File: src/rtl/reg_shift_n.sv
// Parametrised datapath register with hold/load/shift/rotate/arithmetic-shift modes,
// a multi-cycle "shift by N" sequencer with busy/done status, and a serial in/out path.
module reg_shift_n #(
    parameter int WIDTH = 8,
    parameter int AMT_W = 3
) (
    input  logic             clk,
    input  logic             res,
    input  logic             EN,
    input  logic [2:0]       mode,
    input  logic [WIDTH-1:0] Reg_In,
    input  logic             ser_in,
    input  logic [AMT_W-1:0] amt,
    input  logic             start,
    output logic [WIDTH-1:0] Reg_Out,
    output logic             ser_out,
    output logic             busy,
    output logic             done
);

    localparam logic [2:0] MODE_HOLD = 3'b000;
    localparam logic [2:0] MODE_LOAD = 3'b001;
    localparam logic [2:0] MODE_SHL  = 3'b010;
    localparam logic [2:0] MODE_SHR  = 3'b011;
    localparam logic [2:0] MODE_ROL  = 3'b100;
    localparam logic [2:0] MODE_ROR  = 3'b101;
    localparam logic [2:0] MODE_ASR  = 3'b110;

    localparam logic [AMT_W-1:0] AMT_ZERO = {AMT_W{1'b0}};
    localparam logic [AMT_W-1:0] AMT_ONE  = {{(AMT_W-1){1'b0}}, 1'b1};

    typedef enum logic {
        ST_IDLE = 1'b0,
        ST_RUN  = 1'b1
    } state_t;

    state_t           state_q, state_d;
    logic [WIDTH-1:0] reg_q,   reg_d;
    logic             ser_q,   ser_d;
    logic [AMT_W-1:0] cnt_q,   cnt_d;
    logic             busy_q,  busy_d;
    logic             done_q,  done_d;
    logic [2:0]       mode_q,  mode_d;
    logic [WIDTH:0]   step_s;
    logic [2:0]       step_op_s;

    // One shift/rotate step; result is {bit shifted out, new register value}.
    function automatic logic [WIDTH:0] step_f(input logic [2:0] op,
                                              input logic [WIDTH-1:0] val,
                                              input logic sin);
        logic [WIDTH:0] r;
        case (op)
            MODE_SHL: r = {val[WIDTH-1], val[WIDTH-2:0], sin};
            MODE_SHR: r = {val[0], sin, val[WIDTH-1:1]};
            MODE_ROL: r = {val[WIDTH-1], val[WIDTH-2:0], val[WIDTH-1]};
            MODE_ROR: r = {val[0], val[0], val[WIDTH-1:1]};
            MODE_ASR: r = {val[0], val[WIDTH-1], val[WIDTH-1:1]};
            default:  r = {1'b0, val};
        endcase
        return r;
    endfunction

    function automatic logic is_shift_f(input logic [2:0] op);
        logic r;
        case (op)
            MODE_SHL, MODE_SHR, MODE_ROL, MODE_ROR, MODE_ASR: r = 1'b1;
            default:                                          r = 1'b0;
        endcase
        return r;
    endfunction

    // Select which mode drives the step: latched mode while running, live mode otherwise.
    always_comb begin
        if (state_q == ST_RUN) begin
            step_op_s = mode_q;
        end else begin
            step_op_s = mode;
        end
        step_s = step_f(step_op_s, reg_q, ser_in);
    end

    // Next-state and datapath decision for the sequencer and register.
    always_comb begin
        state_d = state_q;
        reg_d   = reg_q;
        ser_d   = ser_q;
        cnt_d   = cnt_q;
        busy_d  = busy_q;
        done_d  = 1'b0;
        mode_d  = mode_q;

        if (!EN) begin
            done_d = 1'b0;
        end else if (state_q == ST_RUN) begin
            reg_d = step_s[WIDTH-1:0];
            ser_d = step_s[WIDTH];
            cnt_d = cnt_q - AMT_ONE;
            // A zero count here is unreachable; treat it as finished rather than wrapping.
            if (cnt_q <= AMT_ONE) begin
                cnt_d   = AMT_ZERO;
                state_d = ST_IDLE;
                busy_d  = 1'b0;
                done_d  = 1'b1;
            end else begin
                done_d = 1'b0;
            end
        end else if (start) begin
            if (is_shift_f(mode) && (amt != AMT_ZERO)) begin
                reg_d  = step_s[WIDTH-1:0];
                ser_d  = step_s[WIDTH];
                cnt_d  = amt - AMT_ONE;
                mode_d = mode;
                if (amt == AMT_ONE) begin
                    done_d = 1'b1;
                end else begin
                    state_d = ST_RUN;
                    busy_d  = 1'b1;
                end
            end else begin
                if (mode == MODE_LOAD) begin
                    reg_d = Reg_In;
                end else begin
                    reg_d = reg_q;
                end
                done_d = 1'b1;
            end
        end else begin
            case (mode)
                MODE_LOAD: reg_d = Reg_In;
                MODE_SHL, MODE_SHR, MODE_ROL, MODE_ROR, MODE_ASR: begin
                    reg_d = step_s[WIDTH-1:0];
                    ser_d = step_s[WIDTH];
                end
                MODE_HOLD: reg_d = reg_q;
                default:   reg_d = reg_q;
            endcase
        end
    end

    // State registers with synchronous active-low reset.
    always_ff @(posedge clk) begin
        if (!res) begin
            state_q <= ST_IDLE;
            reg_q   <= {WIDTH{1'b0}};
            ser_q   <= 1'b0;
            cnt_q   <= AMT_ZERO;
            busy_q  <= 1'b0;
            done_q  <= 1'b0;
            mode_q  <= MODE_HOLD;
        end else begin
            state_q <= state_d;
            reg_q   <= reg_d;
            ser_q   <= ser_d;
            cnt_q   <= cnt_d;
            busy_q  <= busy_d;
            done_q  <= done_d;
            mode_q  <= mode_d;
        end
    end

    assign Reg_Out = reg_q;
    assign ser_out = ser_q;
    assign busy    = busy_q;
    assign done    = done_q;

endmodule

File: config.mk
export PLATFORM = asap7
export DESIGN_NAME = reg_shift_n
export DESIGN_NICKNAME = d
export VERILOG_FILES = /design/src/rtl/reg_shift_n.sv
export SDC_FILE = /design/constraint.sdc
export NUM_CORES = 1
export LEC_CHECK = 0
export BUFFER_PORTS_ARGS = -buffer_cell BUFx3_ASAP7_75t_R
export CAP_MARGIN = 20
export CORE_ASPECT_RATIO = 1.4
export CORE_MARGIN = 1
export CORE_UTILIZATION = 57
export CORNER = TC
export CTS_BUF_LIST = BUFx4_ASAP7_75t_R BUFx8_ASAP7_75t_R
export DETAILED_ROUTE_END_ITERATION = 16
export GPL_ROUTABILITY_DRIVEN = 0
export PLACE_DENSITY = 0.78
export SLEW_MARGIN = 20
export SYNTH_ARGS = -nofsm -noshare
export SYNTH_HDL_FRONTEND = slang
export SYNTH_SLANG_ARGS = --single-unit
File: constraint.sdc
# times in ps, capacitances in fF
create_clock -name clk -period 735 [get_ports clk]
set_clock_uncertainty 15 [all_clocks]
set_input_delay 36.75 -clock clk [delete_from_list [all_inputs] [get_ports clk]]
set_output_delay 36.75 -clock clk [all_outputs]
set_load 10 [all_outputs]
==> metrics.md <==
| Metric | Value |
|---|---|
| Setup CP Type | reg2reg |
| Bufs and invs on worst path | 0 |
| Via count | 1872 |
| Vias per cell | 6.91 |
| Chip Height | 9.41 µm |
| Die ar. | 68.6 µm² |
| Skew-Pair Late Insertion Delay | 52 ps |
| CP Launch Type | register |
| Fin crit share | 49.5% |
| Fin cells | 271 |
| RSZ-0062 raised after global routing | no |
| Total Neg Setup Slack | 0 ps |
| Most common cell on crit path | NAND2x1 |
| CTS root buffer | BUFx4 |
| Share of post-route cells with drive strength above 1 | 41.9% |
| Synth Net Count | 202 |
| Predominant post-synthesis flop cell | DFFHQNx1 |
| Failing checks | hold timing |
| Drt drc | 0 |
| Worst Path Max Fanout | 17 |
| CTS buffer count | 3 |
| Clock power frac | 21.8% |
| Max-Cap Viols | 0 |
| Row cnt | 27 |
| Core Area | 38.2 µm² |
| Mapped Avg Cell Area | 0.122 µm² |
| H-Tree Depth | 1 |
| WHS | -0.117 ps |
| Area share of the largest cell type after synthesis | 23.5% |
| P&R area growth vs syn | 19.1% |
| Synth Register Bits | 18 |
| WL M4 | 39 µm |
| Reg area | 5.25 µm² |
| Post-synthesis sequential area ratio | 23.5% |
| Dpl ws | 376 ps |
| Ranking of synthesized cells by area | DFFHQNx1, OA21x2, AOI221x1, NAND2x1, AO21x1 |
| Worst Path Required | 760 ps |
| Setup Viol. Count Final | 0 |
| Vias in the first global route | 1746 |
| Switch Pwr | 36.5 µW |
| Slew HR | 46.1% |
| Largest delay share family, worst path | simple AND/OR/NAND/NOR gates |
| CP Data Arrival Time | 388 ps |
| Area of the multi-input gates | 15.3 µm² |
| Worst Setup Slack, final | 371 ps |
| M3 routed WL | 263 µm |
| Pre-antenna DRT Iters | 3 |
| Cell with the largest stage delay on the worst path | DFFHQNx1 |
| Diodes inserted | 0 |
| Routed wire length | 475 µm |
| Worst vdd ir | 1910 µV |
| Hold wc startpoint | res |
| CTS tree | done |
| PortBufs | 29 |
| Status | finished, violations left |
| Hpwl dp | 375 µm |
| Slew Limit Fails | 0 |
| Routed M2 length | 150 µm |
| Dominant cell by count in the synthesized netlist | OA21x2 |
| Commonest cells post-synth | OA21x2, INVx1, DFFHQNx1 |
| Cell count after synthesis | 183 |
| Mapped Area | 22.4 µm² |
| Clk buf depth | 2 |
| Final instance area | 26.6 µm² |
| Synth warn | 1 |
| Nets | 237 |
| Drt first-iter violations | 39 |
| Clock-pin slew on the worst setup and hold paths | 22 ps |
| Switching share of power | 36.5% |
| CP Capture Type | register |
| Final hold vios | 2 |
| Worst hold path class | in2reg |
| Antenna viol nets, final | 0 |
| Die width | 7.29 µm |
| Sequential power share | 36.2% |
| Worst-margin pin slew | 173 ps |
| Fin crit period | 364 ps |
| GR Overflow Total | 0 |
| Routed length per placed instance | 1.75 µm |
| Largest net degree at the start of global routing | 18 |
| IO Count | 30 |
| Fillers | 226 |
| Total Routing Usage GR | 8.78% |
| CP Cell Sequence | NAND2x1 -> NAND2x1 -> AND5x1 -> OR4x1 -> AOI221x1 |
| Clock sinks | 18 |
| Area leader, netlist | DFFHQNx1 |
| PD cells | 3750 nW/µm² |
| Worst R2R Start | state_q$_SDFFE_PN0P_ |
| Total Power | 99.9 µW |
| Pint | 63.4 µW |
| Post-cts repair resize count | 0 |
| Critical Path Max Stage Delay | 118 ps |
| Logic pwr share | 42.0% |
| DP Area | 25.6 µm² |
| Synth cell types | 31 |
| Leakage power | 0.0217 µW |
| Worst Setup SP | state_q$_SDFFE_PN0P_ |
| Asr flop ratio synth | 0% |
| Top routing layer in use | M5 |
| First-pass GRT wire length | 768 µm |
| Starting density of the core | 58.5% |
| FMAX | 2750 MHz |
| Cells after DPL | 260 |
stage by stage:
stage / hold slack, ps / utilization [%]
3_5_place_dp: 53.0 / 67.1
5_1_grt: 0.577 / 69.7
3_3_place_gp: 52.3 / 67.1
2_1_floorplan: 35.3 / -
6_report: -0.117 / 69.7
4_1_cts: 0.0627 / 69.7
worst paths after layout:
path / cells past startpoint / slack (ps) / to
hold / removal: 2 / -0.1 / cnt_q[1]$_SDFFE_PN0P_
setup / recovery: 5 / 371 / Reg_Out[0]$_SDFFE_PN0P_
hold reg to reg: 1 / 58 / Reg_Out[0]$_SDFFE_PN0P_
setup reg to reg: 5 / 371 / Reg_Out[0]$_SDFFE_PN0P_
power groups by stage:
stage                     registers [µW]  clock network [µW]  logic (µW)
after floorplan                     36.0                   0        34.6
after global placement              37.2                   0        40.8
after detailed placement            37.2                   0        41.2
after CTS                           36.1                21.7        41.9
after global routing                36.3                22.6        43.4
final                               36.2                21.8        42.0
logic make-up (layout without fill, tap and decap cells):
family / after synthesis / after routing / share of synthesized area [%]
compound gates: 79 / 79 / 42.0
xor+xnor: 2 / 2 / 1.44
buf+inv: 26 / 60 / 8.09
flops: 18 / 18 / 23.5
simple gates: 58 / 58 / 25.0
placed cells by master (no fill, tap or decap), drive strengths merged, types with 7 or more instances in the layout:
cell type	count
AND2	7
AND3	12
AO21	12
AO32	9
AOI221	7
BUF	40
DFFHQN	18
INV	20
NAND2	16
OA21	25
OA211	9
sequential cells by signal (all words and copies together), names as in the netlist:
register and count:
ser_out 1, mode_q 3, busy 1, cnt_q 3, Reg_Out 8, done 1, state_q 1
routing by layer:
metal	vias up	track usage, %
M1	759	-
M2	979	15.6
M3	112	20.5
M4	22	2.64
M5	0	3.11
M6	0	0
M7	-	0
timing repair:
item                      in CTS  in global routing
hold buffers                   7                  0
hold endpoints to repair       6                  0
setup buffers                  0                  0
layout make-up:
type | count | share of cell area [%]
multi-input combinational | 139 | 57.4
tap | 54 | 5.91
clock buffer | 4 | 1.81
sequential | 18 | 19.7
timing repair buffer | 36 | 11.4
inverter | 20 | 3.67
Power figures use the tool's default switching activity.
